[src/rtl/nasti_stream_pkg.sv]
// Shared types and helpers for the NASTI-Stream width converters.
// The wide beat typedef uses default widths; parametrised users define their own matching struct.
package nasti_stream_pkg;

    localparam int DEFAULT_DATA_WIDTH = 256;
    localparam int DEFAULT_ID_WIDTH   = 1;
    localparam int DEFAULT_DEST_WIDTH = 1;
    localparam int DEFAULT_USER_WIDTH = 1;

    // Value used to fill lanes that no upstream beat wrote.
    localparam logic LANE_PAD_BIT = 1'b0;

    typedef struct packed {
        logic [DEFAULT_DATA_WIDTH-1:0]   data;
        logic [DEFAULT_DATA_WIDTH/8-1:0] strb;
        logic [DEFAULT_DATA_WIDTH/8-1:0] keep;
        logic                            last;
        logic [DEFAULT_ID_WIDTH-1:0]     id;
        logic [DEFAULT_DEST_WIDTH-1:0]   dest;
        logic [DEFAULT_USER_WIDTH-1:0]   user;
    } nasti_wide_beat_t;

    // Number of narrow beats per wide beat; 0 flags an unusable width pair.
    function automatic int packer_multiple(input int master_w, input int slave_w);
        if (master_w <= 0 || (slave_w % master_w) != 0)
            return 0;
        return slave_w / master_w;
    endfunction

endpackage

[src/rtl/nasti_stream_if.sv]
// One NASTI-Stream channel; the master modport drives the beat, the slave modport drives ready.
interface nasti_stream_if #(
    parameter int DATA_WIDTH = 64,
    parameter int ID_WIDTH   = 1,
    parameter int DEST_WIDTH = 1,
    parameter int USER_WIDTH = 1
);
    logic                    t_valid;
    logic                    t_ready;
    logic [DATA_WIDTH-1:0]   t_data;
    logic [DATA_WIDTH/8-1:0] t_strb;
    logic [DATA_WIDTH/8-1:0] t_keep;
    logic                    t_last;
    logic [ID_WIDTH-1:0]     t_id;
    logic [DEST_WIDTH-1:0]   t_dest;
    logic [USER_WIDTH-1:0]   t_user;

    modport master (
        output t_valid, t_data, t_strb, t_keep, t_last, t_id, t_dest, t_user,
        input  t_ready
    );

    modport slave (
        input  t_valid, t_data, t_strb, t_keep, t_last, t_id, t_dest, t_user,
        output t_ready
    );
endinterface

[src/rtl/nasti_stream_out_reg.sv]
// Single-entry registered output stage: loads when empty or draining, holds under backpressure.
module nasti_stream_out_reg
    import nasti_stream_pkg::*;
#(
    parameter type beat_t = nasti_wide_beat_t
) (
    input  logic  aclk,
    input  logic  aresetn,
    input  logic  load_valid,
    output logic  load_ready,
    input  beat_t load_beat,
    output logic  out_valid,
    input  logic  out_ready,
    output beat_t out_beat
);

    assign load_ready = !out_valid || out_ready;

    always_ff @(posedge aclk or negedge aresetn) begin
        if (!aresetn) begin
            out_valid <= 1'b0;
            out_beat  <= '0;
        end else if (load_valid && load_ready) begin
            out_valid <= 1'b1;
            out_beat  <= load_beat;
        end else if (out_ready) begin
            out_valid <= 1'b0;
        end
    end

endmodule

[src/rtl/nasti_stream_packer.sv]
// Narrow-to-wide NASTI-Stream packer: lane 0 first, early-last padding, split on id/dest change.
module nasti_stream_packer
    import nasti_stream_pkg::*;
#(
    parameter int ID_WIDTH          = 1,
    parameter int DEST_WIDTH        = 1,
    parameter int USER_WIDTH        = 1,
    parameter int MASTER_DATA_WIDTH = 64,
    parameter int SLAVE_DATA_WIDTH  = 256,
    parameter int SPLIT_ON_SIDEBAND = 1
) (
    input logic           aclk,
    input logic           aresetn,
    nasti_stream_if.slave  master,
    nasti_stream_if.master slave
);

    localparam int MULTIPLE = packer_multiple(MASTER_DATA_WIDTH, SLAVE_DATA_WIDTH);
    localparam int CNT_W    = (MULTIPLE > 2) ? $clog2(MULTIPLE) : 1;
    localparam int MW       = MASTER_DATA_WIDTH;
    localparam int SW       = SLAVE_DATA_WIDTH;
    localparam int MSTRB    = MW / 8;
    localparam int SSTRB    = SW / 8;

    generate
        if (MULTIPLE < 2 || (MW % 8) != 0) begin : g_bad_cfg
            $error("nasti_stream_packer: SLAVE_DATA_WIDTH must be an integer multiple >1 of byte-aligned MASTER_DATA_WIDTH");
        end
    endgenerate

    typedef struct packed {
        logic [SW-1:0]         data;
        logic [SSTRB-1:0]      strb;
        logic [SSTRB-1:0]      keep;
        logic                  last;
        logic [ID_WIDTH-1:0]   id;
        logic [DEST_WIDTH-1:0] dest;
        logic [USER_WIDTH-1:0] user;
    } beat_t;

    logic [CNT_W-1:0]      cnt;
    logic [SW-1:0]         asm_data;
    logic [SSTRB-1:0]      asm_strb;
    logic [SSTRB-1:0]      asm_keep;
    logic [ID_WIDTH-1:0]   held_id;
    logic [DEST_WIDTH-1:0] held_dest;
    logic [USER_WIDTH-1:0] held_user;

    logic                  out_free;
    logic                  split;
    logic                  closing;
    logic                  accept;
    logic                  load_valid;
    logic                  out_valid;
    beat_t                 load_beat;
    beat_t                 out_beat;
    logic [SW-1:0]         merged_data;
    logic [SSTRB-1:0]      merged_strb;
    logic [SSTRB-1:0]      merged_keep;

    assign split = (SPLIT_ON_SIDEBAND != 0) && (cnt != '0) && master.t_valid &&
                   ((master.t_id != held_id) || (master.t_dest != held_dest));
    assign closing = master.t_last || (cnt == CNT_W'(MULTIPLE - 1));

    // A closing beat cannot share the edge with a split flush, so it waits one cycle.
    assign master.t_ready = aresetn && out_free && !(split && master.t_last);
    assign accept         = master.t_valid && master.t_ready;
    assign load_valid     = split ? out_free : (accept && closing);

    // Lanes at or above cnt are always zero in the assembly registers, so padding is implicit.
    always_comb begin
        merged_data = asm_data;
        merged_strb = asm_strb;
        merged_keep = asm_keep;
        for (int i = 0; i < MULTIPLE; i++) begin
            if (cnt == CNT_W'(i)) begin
                merged_data[i*MW +: MW]       = master.t_data;
                merged_strb[i*MSTRB +: MSTRB] = master.t_strb;
                merged_keep[i*MSTRB +: MSTRB] = master.t_keep;
            end
        end
    end

    always_comb begin
        load_beat = '0;
        if (split) begin
            load_beat.data = asm_data;
            load_beat.strb = asm_strb;
            load_beat.keep = asm_keep;
            load_beat.last = 1'b0;
            load_beat.id   = held_id;
            load_beat.dest = held_dest;
            load_beat.user = held_user;
        end else begin
            load_beat.data = merged_data;
            load_beat.strb = merged_strb;
            load_beat.keep = merged_keep;
            load_beat.last = master.t_last;
            load_beat.id   = (cnt == '0) ? master.t_id   : held_id;
            load_beat.dest = (cnt == '0) ? master.t_dest : held_dest;
            load_beat.user = (cnt == '0) ? master.t_user : held_user;
        end
    end

    always_ff @(posedge aclk or negedge aresetn) begin
        if (!aresetn) begin
            cnt       <= '0;
            asm_data  <= '0;
            asm_strb  <= '0;
            asm_keep  <= '0;
            held_id   <= '0;
            held_dest <= '0;
            held_user <= '0;
        end else if (split && out_free) begin
            asm_data <= {SW{LANE_PAD_BIT}};
            asm_strb <= {SSTRB{LANE_PAD_BIT}};
            asm_keep <= {SSTRB{LANE_PAD_BIT}};
            cnt      <= '0;
            if (accept) begin
                asm_data[MW-1:0]    <= master.t_data;
                asm_strb[MSTRB-1:0] <= master.t_strb;
                asm_keep[MSTRB-1:0] <= master.t_keep;
                cnt                 <= CNT_W'(1);
                held_id             <= master.t_id;
                held_dest           <= master.t_dest;
                held_user           <= master.t_user;
            end
        end else if (accept) begin
            if (closing) begin
                asm_data <= {SW{LANE_PAD_BIT}};
                asm_strb <= {SSTRB{LANE_PAD_BIT}};
                asm_keep <= {SSTRB{LANE_PAD_BIT}};
                cnt      <= '0;
            end else begin
                asm_data <= merged_data;
                asm_strb <= merged_strb;
                asm_keep <= merged_keep;
                cnt      <= cnt + CNT_W'(1);
                if (cnt == '0) begin
                    held_id   <= master.t_id;
                    held_dest <= master.t_dest;
                    held_user <= master.t_user;
                end
            end
        end
    end

    nasti_stream_out_reg #(
        .beat_t (beat_t)
    ) u_out_reg (
        .aclk       (aclk),
        .aresetn    (aresetn),
        .load_valid (load_valid),
        .load_ready (out_free),
        .load_beat  (load_beat),
        .out_valid  (out_valid),
        .out_ready  (slave.t_ready),
        .out_beat   (out_beat)
    );

    assign slave.t_valid = out_valid;
    assign slave.t_data  = out_beat.data;
    assign slave.t_strb  = out_beat.strb;
    assign slave.t_keep  = out_beat.keep;
    assign slave.t_last  = out_beat.last;
    assign slave.t_id    = out_beat.id;
    assign slave.t_dest  = out_beat.dest;
    assign slave.t_user  = out_beat.user;

endmodule

[src/flat_wrapper.sv]
// flat-port wrapper written by rule: the top's interface ports become plain ports
module nasti_stream_packer_flat import nasti_stream_pkg::*;
#(
    parameter int ID_WIDTH          = 1,
    parameter int DEST_WIDTH        = 1,
    parameter int USER_WIDTH        = 1,
    parameter int MASTER_DATA_WIDTH = 64,
    parameter int SLAVE_DATA_WIDTH  = 256,
    parameter int SPLIT_ON_SIDEBAND = 1
)
  (aclk, aresetn, master_t_valid, master_t_data, master_t_strb, master_t_keep, master_t_last, master_t_id, master_t_dest, master_t_user, master_t_ready, slave_t_valid, slave_t_data, slave_t_strb, slave_t_keep, slave_t_last, slave_t_id, slave_t_dest, slave_t_user, slave_t_ready);
  nasti_stream_if #(.DATA_WIDTH(64), .ID_WIDTH(ID_WIDTH), .DEST_WIDTH(DEST_WIDTH), .USER_WIDTH(USER_WIDTH)) master_i ();
  nasti_stream_if #(.DATA_WIDTH(256), .ID_WIDTH(ID_WIDTH), .DEST_WIDTH(DEST_WIDTH), .USER_WIDTH(USER_WIDTH)) slave_i ();
  input logic aclk;
  input logic aresetn;
  input wire logic [$bits(master_i.t_valid)-1:0] master_t_valid;
  input wire logic [$bits(master_i.t_data)-1:0] master_t_data;
  input wire logic [$bits(master_i.t_strb)-1:0] master_t_strb;
  input wire logic [$bits(master_i.t_keep)-1:0] master_t_keep;
  input wire logic [$bits(master_i.t_last)-1:0] master_t_last;
  input wire logic [$bits(master_i.t_id)-1:0] master_t_id;
  input wire logic [$bits(master_i.t_dest)-1:0] master_t_dest;
  input wire logic [$bits(master_i.t_user)-1:0] master_t_user;
  output wire logic [$bits(master_i.t_ready)-1:0] master_t_ready;
  output wire logic [$bits(slave_i.t_valid)-1:0] slave_t_valid;
  output wire logic [$bits(slave_i.t_data)-1:0] slave_t_data;
  output wire logic [$bits(slave_i.t_strb)-1:0] slave_t_strb;
  output wire logic [$bits(slave_i.t_keep)-1:0] slave_t_keep;
  output wire logic [$bits(slave_i.t_last)-1:0] slave_t_last;
  output wire logic [$bits(slave_i.t_id)-1:0] slave_t_id;
  output wire logic [$bits(slave_i.t_dest)-1:0] slave_t_dest;
  output wire logic [$bits(slave_i.t_user)-1:0] slave_t_user;
  input wire logic [$bits(slave_i.t_ready)-1:0] slave_t_ready;
  assign master_i.t_valid = master_t_valid;
  assign master_i.t_data = master_t_data;
  assign master_i.t_strb = master_t_strb;
  assign master_i.t_keep = master_t_keep;
  assign master_i.t_last = master_t_last;
  assign master_i.t_id = master_t_id;
  assign master_i.t_dest = master_t_dest;
  assign master_i.t_user = master_t_user;
  assign master_t_ready = master_i.t_ready;
  assign slave_t_valid = slave_i.t_valid;
  assign slave_t_data = slave_i.t_data;
  assign slave_t_strb = slave_i.t_strb;
  assign slave_t_keep = slave_i.t_keep;
  assign slave_t_last = slave_i.t_last;
  assign slave_t_id = slave_i.t_id;
  assign slave_t_dest = slave_i.t_dest;
  assign slave_t_user = slave_i.t_user;
  assign slave_i.t_ready = slave_t_ready;
  nasti_stream_packer #(.ID_WIDTH(ID_WIDTH), .DEST_WIDTH(DEST_WIDTH), .USER_WIDTH(USER_WIDTH), .MASTER_DATA_WIDTH(MASTER_DATA_WIDTH), .SLAVE_DATA_WIDTH(SLAVE_DATA_WIDTH), .SPLIT_ON_SIDEBAND(SPLIT_ON_SIDEBAND)) u_core (.aclk(aclk), .aresetn(aresetn), .master(master_i), .slave(slave_i));
endmodule
[config.mk]
export PLATFORM = ihp-sg13g2
export DESIGN_NAME = nasti_stream_packer_flat
export DESIGN_NICKNAME = d
export VERILOG_FILES = /design/src/rtl/nasti_stream_pkg.sv /design/src/rtl/nasti_stream_if.sv /design/src/rtl/nasti_stream_out_reg.sv /design/src/rtl/nasti_stream_packer.sv /design/src/flat_wrapper.sv
export SDC_FILE = /design/constraint.sdc
export NUM_CORES = 1
export LEC_CHECK = 0
export BUFFER_PORTS_ARGS = -buffer_cell sg13g2_buf_2
export CAP_MARGIN = 20
export CELL_PAD_IN_SITES_DETAIL_PLACEMENT = 2
export CELL_PAD_IN_SITES_GLOBAL_PLACEMENT = 2
export CORE_MARGIN = 20
export CORE_UTILIZATION = 42
export CTS_CLUSTER_SIZE = 6
export DETAILED_ROUTE_END_ITERATION = 7
export MAX_ROUTING_LAYER = Metal4
export PLACE_DENSITY = 0.88
export SETUP_SLACK_MARGIN = 0.3
export SYNTH_ARGS = -nofsm -noshare
export SYNTH_HDL_FRONTEND = slang
export SYNTH_HIERARCHICAL = 1
export SYNTH_SLANG_ARGS = --single-unit
[constraint.sdc]
create_clock -name aclk -period 1.9 [get_ports aclk]
set_input_delay 0.19 -clock aclk [delete_from_list [all_inputs] [get_ports aclk]]
set_output_delay 0.19 -clock aclk [all_outputs]
set_load 0.02 [all_outputs]
==> results of run 1 <==
## cell type report
| cell class | instances | area (um^2) |
|---|---|---|
| Fill cell | 8339 | 72000 |
| Sequential cell | 650 | 31900 |
| Clock inverter | 1 | 10.9 |
| Timing Repair Buffer | 1080 | 10800 |
| Clock buffer | 129 | 5850 |
| Multi-Input combinational cell | 1819 | 22800 |
| Inverter | 165 | 898 |
## report_power, final
part / switching, mW / internal [mW]
registers: 2.44 / 25.0
logic: 9.37 / 7.39
clock network: 4.93 / 9.84
total: 16.7 / 42.3
## logic make-up after synthesis
logic type	after synthesis	share of synthesized area
AOI/OAI and AO/OA	493	0.0924
xor gates and xnor gates	3	0.000710
buffers and inverters	550	0.110
DFF	650	0.519
muxes	570	0.169
and+or+nand+nor	753	0.109
## sequential cells by signal, summed over array words and instances (netlist names)
| signal | cells |
|---|---|
| u_core/u_out_reg/out_valid | 1 |
| u_core/held_id | 1 |
| u_core/u_out_reg/out_beat | 324 |
| u_core/asm_data | 256 |
| u_core/held_user | 1 |
| u_core/cnt | 2 |
| u_core/asm_strb | 32 |
| u_core/held_dest | 1 |
| u_core/asm_keep | 32 |
## cell usage in the layout, fill, tap and decap left out, types with 2 or more instances in the layout
master                  n
sg13g2_mux2_1         569
sg13g2_a221oi_1       164
sg13g2_nor4_1         152
sg13g2_or2_1            2
sg13g2_nand2b_1       165
sg13g2_nor4_2           8
sg13g2_xnor2_1          3
sg13g2_nand2_1        246
sg13g2_inv_1          165
sg13g2_a21o_1           3
sg13g2_a22oi_1        160
sg13g2_and2_1          83
sg13g2_buf_1          395
sg13g2_dlygate4sd3_1   31
sg13g2_o21ai_1        162
sg13g2_dfrbpq_2         4
sg13g2_nand3_1         86
sg13g2_a21oi_1          3
sg13g2_buf_4           61
sg13g2_nor2_1           3
sg13g2_buf_2          529
sg13g2_buf_16         140
sg13g2_dfrbpq_1       646
sg13g2_nand2b_2         2
sg13g2_nor2b_1          2
sg13g2_buf_8           53
## per-layer routing
metal	track usage	routed length (um)	vias up
Metal2	0.352	106000	15000
Metal1	-	-	12900
Metal3	0.192	77900	1098
Metal4	0.00600	8870	0
Metal5	-	0	-
## worst paths after layout
kind                                      from                        endpoint  cells past startpoint
max                             u_core/held_id             u_core/asm_keep[17]                      9
min                          master_t_data[37]             u_core/asm_data[37]                      3
max reg2reg                     u_core/held_id             u_core/asm_keep[17]                      9
min reg2reg                u_core/asm_strb[26]             u_core/asm_strb[26]                      1
max in group asynchronous              aresetn  u_core/u_out_reg/out_beat[176]                      6
min in group asynchronous              aresetn              u_core/asm_keep[7]                      2
## timing repair
item | in CTS | in global routing
hold buffers | 31 | 0
gates resized for setup | 64 | 149
endpoints found under the hold margin | 31 | 0
pin swaps | 5 | 8
setup buffers | 8 | 6
setup endpoints to repair | 522 | 462
cloned | 0 | 0
## critical path: stages, from the launching register on
cell and delay, ps:
sg13g2_dfrbpq_2 190, sg13g2_xnor2_1 90, sg13g2_buf_2 120, sg13g2_buf_1 120, sg13g2_nand2_1 90, sg13g2_buf_4 130, sg13g2_buf_2 120, sg13g2_buf_1 160
sg13g2_a221oi_1 290, sg13g2_nand2b_1 160
==> results.md, run 1 <==
* Detail Placement HPWL at between 100000 and 150000 um
* I/O Buffers at 413
* Residual overflow from global routing at 0
* Final setup violation count at 0
* Kind of start point of the critical path: register
* PD cells at 817 nW/um^2
* Y dimension of the die at 422 um
* Total vias in the final route at between 20000 and 30000
* Starting utilization of the core area at 0.425
* Library cell with the highest instance count after synthesis: sg13g2_dfrbpq_1
* Violations in the final reports: max-fanout violations
* Area Growth Syn to Fin at 17.8%
* Drt wl/cell at 50.1 um
* Buffers from clock root to sink, at most at 3
* Post-place setup slack at -24.3 ps
* Final non-filler cell total at slightly below 4000
* Pin count of the biggest net entering global routing at 17
* Critical path class: register to register
* Sequential cell area fraction in the yosys report at 0.519
* Area share of the leading cell type in the synthesized netlist at 0.519
* Cell count after placement at ~3700
* Number of clock buffers inserted by TritonCTS at 126
* Unrepaired setup endpoints after global routing: yes
* Count of different cell masters after synthesis at 27
* Crit path max fanout at 8
* Crit path time final at between 1500 and 2000 ps
* Max Transition Viols Final at 0
* Top achievable clock speed at 0.631 GHz
* # clock sinks at 650
* Worst-Margin Slew at 306 ps
* Hold crit path type: input port to register
* Fraction of layout instances using a drive strength above 1 at 0.209
* Data required time of the critical path at roughly 2100 ps
* Largest cells by area after synthesis: sg13g2_dfrbpq_1, sg13g2_mux2_1, sg13g2_a221oi_1
* Iter 0 DRT Violations at roughly 2000
* Status: finished with violations
* Post-Route Utilization at 0.501
* Remaining number of nets flagged by the antenna check after routing at 0
* Cell area after layout at 72300 um^2
* Post-synthesis cell count at around 3000
* Clock-pin slew on the worst setup and hold paths at ~20 ps
* Master cell of the clock root buffer: sg13g2_buf_16
* Setup Total Neg Slack at 0 ps
* Average size of a mapped cell at 20.3 um^2
* Number of vias per cell after detailed routing at about 7.6
* Max-fanout violation count at 1
* Most frequent cells after synthesis: sg13g2_dfrbpq_1, sg13g2_mux2_1, sg13g2_nand2_1
* Number of warnings reported in the yosys synthesis log at 5
* Die Outline Area at roughly 180000 um^2
* Drt pass-1 iters at 6
* Final Hold Slack at 77.1 ps
* Maximum vdd drop at 28500 uV
* Setup slack of the worst register-to-register path at 320 ps
* Later-pin clock latency in the skew report at between 300 and 400 ps
* Drc violations at 0
* Post-synthesis net count at approximately 3100
* Total detailed-routing wirelength at roughly 190000 um
* Leak pwr at approximately 5100 nW
* Antenna diode count at 0
* Core outline area at 144000 um^2
* TritonCTS clock tree: done
* Die X at approximately 420 um
* Number of H-tree levels at 4
* Largest clock skew in the final design at around 13 ps
* Final worst-path cycle share at 0.834
* Total routing resource utilization after global routing at 0.184
* Endpoint kind of the worst setup timing path: register
* Number of antenna violations at the first check in global routing at 0
* Synthesized area at 61300 um^2
* Number of placement rows at 100
* Worst slew slack as a fraction of its limit at 0.878
* Nets at approximately 4000
* Post-synthesis cell type with the largest combined area: sg13g2_dfrbpq_1
* Placed cell areas at 64600 um^2
* Top Ports at 414
* Primary flip-flop cell chosen by synthesis mapping: sg13g2_dfrbpq_1
* Post-layout total power at roughly 60 mW
* Hold Violations, Final at 0
* Wire length of the first global-routing pass at between 200000 and 300000 um
* Number of storage elements in the synthesis netlist at 650
* Global placement routability congestion at 0.670
* Endpoint arrival time on the critical path at between 1500 and 2000 ps
* Number of global-route vias before repair at 29700
* Post-route setup slack at between 300 and 400 ps
* Count of inserted tapcells at 0
* Number of violations of the max-capacitance limit at 0
No activity file was read; power rests on OpenSTA's default activity.
==> run 2: changes to the inputs <==
- ABC_AREA: default -> 1
- CORE_UTILIZATION: 42 -> 34
- PLACE_DENSITY: 0.88 -> 0.82
- clock period: 1.9 -> 1.3 ns (I/O delays scaled with it)
==> run 2 against run 1 <==
Effect of this change:
- the flow finishes with violations (max-fanout violations, negative setup slack)
- sequential share of layout area is 4.4 points lower
- worst hold slack gained 48 ps
- design area increased by 11%
- die area increased by 22%
- power rose by 55%
- global-route usage decreased by 2.9 points
- clock skew fell by 2.8 ps
- sequential cell count is the same
- largest cell class unchanged
- largest power group unchanged
- highest routed layer unchanged
==> results.md, run 2 <==
* Most common cell after layout, fill and taps aside: sg13g2_nand2_1
* Reg2Reg Launch Point: u_core/held_id
* Fraction of layout instances using a drive strength above 1 at 0.205 (-0.00391)
* Final setup violation count at 651 (+651)
* Regs by FF count: u_core/u_out_reg/out_beat x324, u_core/asm_data x256
* Total vias in the final route at 33500 (+15%)
* Data required time of the critical path at 1540 ps (-580 ps)
* Number of violations of the max-capacitance limit at 0 (unchanged)
* Core outline area at 180000 um^2 (+25%)
* Largest cells by area after synthesis: sg13g2_dfrbpq_1, sg13g2_nand2_1, sg13g2_o21ai_1
* Metal3 Routed Length at 80100 um (+2.9%)
* Global placement routability congestion at 0.671 (+0.13%)
* Pin count of the biggest net entering global routing at 17 (unchanged)
* PD cells at 1140 nW/um^2 (+39%)
* Critical path class: register to register
* Max FFs per register at 324 (unchanged)
* Die X at 467 um (+11%)
* Number of storage elements in the synthesis netlist at 650 (unchanged)
* Average size of a mapped cell at 14.8 um^2 (-27%)
* Layer carrying the most global-route usage: Metal2
* Wire length of the first global-routing pass at 288000 um (+5.9%)
* Post-layout total power at 91.3 mW (+55%)
* Drt pass-1 iters at 5 (-1)
* Primary flip-flop cell chosen by synthesis mapping: sg13g2_dfrbpq_1
* Synthesized-area fraction occupied by and/or/nand/nor cells at 0.282 (+0.173)
* Remaining number of nets flagged by the antenna check after routing at 0 (unchanged)
* Register name with the most flops: u_core/u_out_reg/out_beat
* Hold Violations, Final at 0 (unchanged)
* Share of the synthesized area in compound gates (AO/OA/AOI/OAI) at 0.0961 (+0.00376)
* Post-synthesis cell count at 4191 (+39%)
* Final Hold Slack at 125 ps (+47.9 ps)
* Number of clock buffers inserted by TritonCTS at 126 (unchanged)
* Most frequent cells after synthesis: sg13g2_nand2_1, sg13g2_dfrbpq_1, sg13g2_o21ai_1
* Y dimension of the die at 467 um (+11%)
* Number of vias per cell after detailed routing at 6.14 (-19%)
* Starting utilization of the core area at 0.343 (-0.0824)
* Global Route Metal2 Usage at 0.294 (-0.0575)
* Metal4 Use GR at 0.00217 (-0.00383)
* Slowest CP cell: sg13g2_dfrbpq_1
* Nets at 5534 (+41%)
* Total detailed-routing wirelength at 197000 um (+2.2%)
* Final worst-path cycle share at 1.36 (+0.526)
* Residual overflow from global routing at 0 (unchanged)
* Post-place setup slack at -745 ps (-720 ps)
* Post-synthesis mux area share at 0 (-0.169)
* Master cell of the clock root buffer: sg13g2_buf_16
* Number of antenna violations at the first check in global routing at 2 (+2)
* Number of placement rows at 112 (+12%)
* Crit path max fanout at 8 (unchanged)
* Crit path time final at 1770 ps (+183 ps)
* Critical path's top delay family: buffers and inverters
* Number of warnings reported in the yosys synthesis log at 5 (unchanged)
* Unrepaired setup endpoints after global routing: yes
* Combinational family with the most area after synthesis: simple AND/OR/NAND/NOR gates
* I/O Buffers at 413 (unchanged)
* Endpoint kind of the worst setup timing path: register
* Max Transition Viols Final at 0 (unchanged)
* Maximum vdd drop at 42000 uV (+47%)
* Status: finished with violations
* Buffers plus inverters on the worst setup path at 8 (+3)
* Depth of the worst register-to-register path at 16 (+7)
* Leak pwr at 6760 nW (+34%)
* Count of different cell masters after synthesis at 20 (-26%)
* Worst slew slack as a fraction of its limit at 0.882 (+0.00414)
* Share of the synthesized netlist area taken by xor and xnor gates at 0.000469 (-0.000241)
* Critical path depth at 16 (+7)
* Endpoint arrival time on the critical path at 2010 ps (+200 ps)
* Highest-count cells in the layout ignoring fill and taps: sg13g2_nand2_1, sg13g2_o21ai_1, sg13g2_dfrbpq_1
* Crit path cell chain: xnor2_1 > nand2_2 > buf_4 > nand3_1 > nand3_1 > o21ai_1 > buf_1 > buf_2 > nand2_2 > buf_2 > buf_8 > buf_16 > buf_16 > buf_8 > nand2_1 > nand2_1
* Post-synthesis net count at 4279 (+38%)
* Metal4 WL at 3990 um (-55%)
* Hold crit path type: input port to register
* Capture point of the worst reg-to-reg path: u_core/u_out_reg/out_beat[137]
* TritonCTS clock tree: done
* Antenna diode count at 0 (unchanged)
* Synthesized area at 61900 um^2 (+0.85%)
* Clock-pin slew on the worst setup and hold paths at 20 ps (about the same)
* Area share of the leading cell type in the synthesized netlist at 0.515 (-0.00445)
* GR Util Metal3 at 0.166 (-0.0261)
* Number of global-route vias before repair at 36100 (+21%)
* Violations in the final reports: max-fanout violations, negative setup slack
* Count of inserted tapcells at 0 (unchanged)
* Post-synthesis cell type with the largest combined area: sg13g2_dfrbpq_1
* # clock sinks at 650 (unchanged)
* Last element of the critical path: u_core/u_out_reg/out_beat[137]
* Iter 0 DRT Violations at 1614 (-21%)
* Area Growth Syn to Fin at 29.7%
* Post-route setup slack at -468 ps (-783 ps)
* Die Outline Area at 218000 um^2 (+22%)
* Kind of start point of the critical path: register
* Max-fanout violation count at 1 (unchanged)
* Largest clock skew in the final design at 9.91 ps (-2.76 ps)
* Sequential cell area fraction in the yosys report at 0.515 (-0.00445)
* Drc violations at 0 (unchanged)
* Startpoint of the worst setup timing path: u_core/held_id
* Number of H-tree levels at 4 (unchanged)
* Worst-Margin Slew at 296 ps (-10.4 ps)
* Top Ports at 414 (unchanged)
* Buffers from clock root to sink, at most at 3 (unchanged)
* Later-pin clock latency in the skew report at 370 ps (about the same)
* Drt wl/cell at 36.1 um (-28%)
* Total routing resource utilization after global routing at 0.155 (-0.0289)
* Library cell with the highest instance count after synthesis: sg13g2_nand2_1
* Top achievable clock speed at 0.566 GHz (-10%)
* Metal2 Routed Length at 113000 um (+6.5%)
* Setup slack of the worst register-to-register path at -470 ps (-780 ps)
* Detail Placement HPWL at 143000 um (+14%)
* Largest stage delay, worst path at 180 ps (-110 ps)
## run 2: cell count changes in the layout (fill, tap and decap cells not counted), moves of 164 or more
cell / change
sg13g2_o21ai_1: +488
sg13g2_a221oi_1: -164
sg13g2_mux2_1: -569
sg13g2_nand2_1: +1060
sg13g2_buf_1: +188
sg13g2_nand3_1: +402
sg13g2_inv_1: +168
## run 2: timing repair
item	CTS	global route
hold buffers	5	0
setup endpoints to repair	659	671
endpoints found under the hold margin	5	0
gates resized for setup	138	70
setup buffers	26	3
pin swaps	14	6
## run 2: cell type report
type / instances / area [um^2]
clock inverter: 1 / 10.9
multi-input combinational: 2874 / 23800
fill: 11800 / 100000
sequential: 650 / 31800
clock buffer: 135 / 5890
timing repair buffer: 1458 / 16900
inverter: 336 / 1840
## run 2: worst min path at each step
stage          cells past startpoint                            end                  from
2_1_floorplan                      0             u_core/asm_data[0]               aresetn
3_3_place_gp                       1           u_core/asm_data[199]  u_core/asm_data[199]
3_5_place_dp                       1           u_core/asm_data[232]  u_core/asm_data[232]
4_1_cts                            5  u_core/u_out_reg/out_beat[36]      master_t_strb[0]
5_1_grt                            5  u_core/u_out_reg/out_beat[10]      master_t_keep[6]
6_report                           5  u_core/u_out_reg/out_beat[71]      master_t_data[3]
## run 2: kinds of logic (layout without fill, tap and decap cells)
logic type,Yosys count,in the layout
compound gates,655,655
xor+xnor,2,2
buf+inv,667,1930
flops,650,650
simple gates,2217,2217
## run 2: worst reg2reg max path: stages (launching register included)
cell	delay, ps
sg13g2_dfrbpq_1	180
sg13g2_xnor2_1	100
sg13g2_nand2_2	90
sg13g2_buf_4	90
sg13g2_nand3_1	50
sg13g2_nand3_1	130
sg13g2_o21ai_1	160
sg13g2_buf_1	110
sg13g2_buf_2	80
sg13g2_nand2_2	90
sg13g2_buf_2	110
sg13g2_buf_8	80
sg13g2_buf_16	80
sg13g2_buf_16	90
sg13g2_buf_8	90
sg13g2_nand2_1	50
sg13g2_nand2_1	70
## run 2: report_power, final
| group | internal (mW) | switching (mW) |
|---|---|---|
| clock | 14.4 | 7.18 |
| combinational | 13.7 | 18.6 |
| sequential | 35.3 | 2.06 |
## run 2: metrics by stage
stage | instance area, um^2 | utilization | TNS, ps | instances
2_1_floorplan | 62100 | - | -91010 | 4191
3_3_place_gp | 72400 | 0.401 | -194290 | 5277
3_5_place_dp | 72500 | 0.402 | -252130 | 5284
4_1_cts | 79800 | 0.442 | -232960 | 5451
5_1_grt | 80200 | 0.445 | -343750 | 5454
6_report | 80200 | 0.445 | -227520 | 5454
## run 2: layer usage
| layer | part of all wire | up-vias |
|---|---|---|
| Metal4 | 0.020 | 0 |
| Metal3 | 0.41 | 524 |
| Metal1 | - | 16500 |
| Metal2 | 0.57 | 16500 |
| Metal5 | 0 | - |
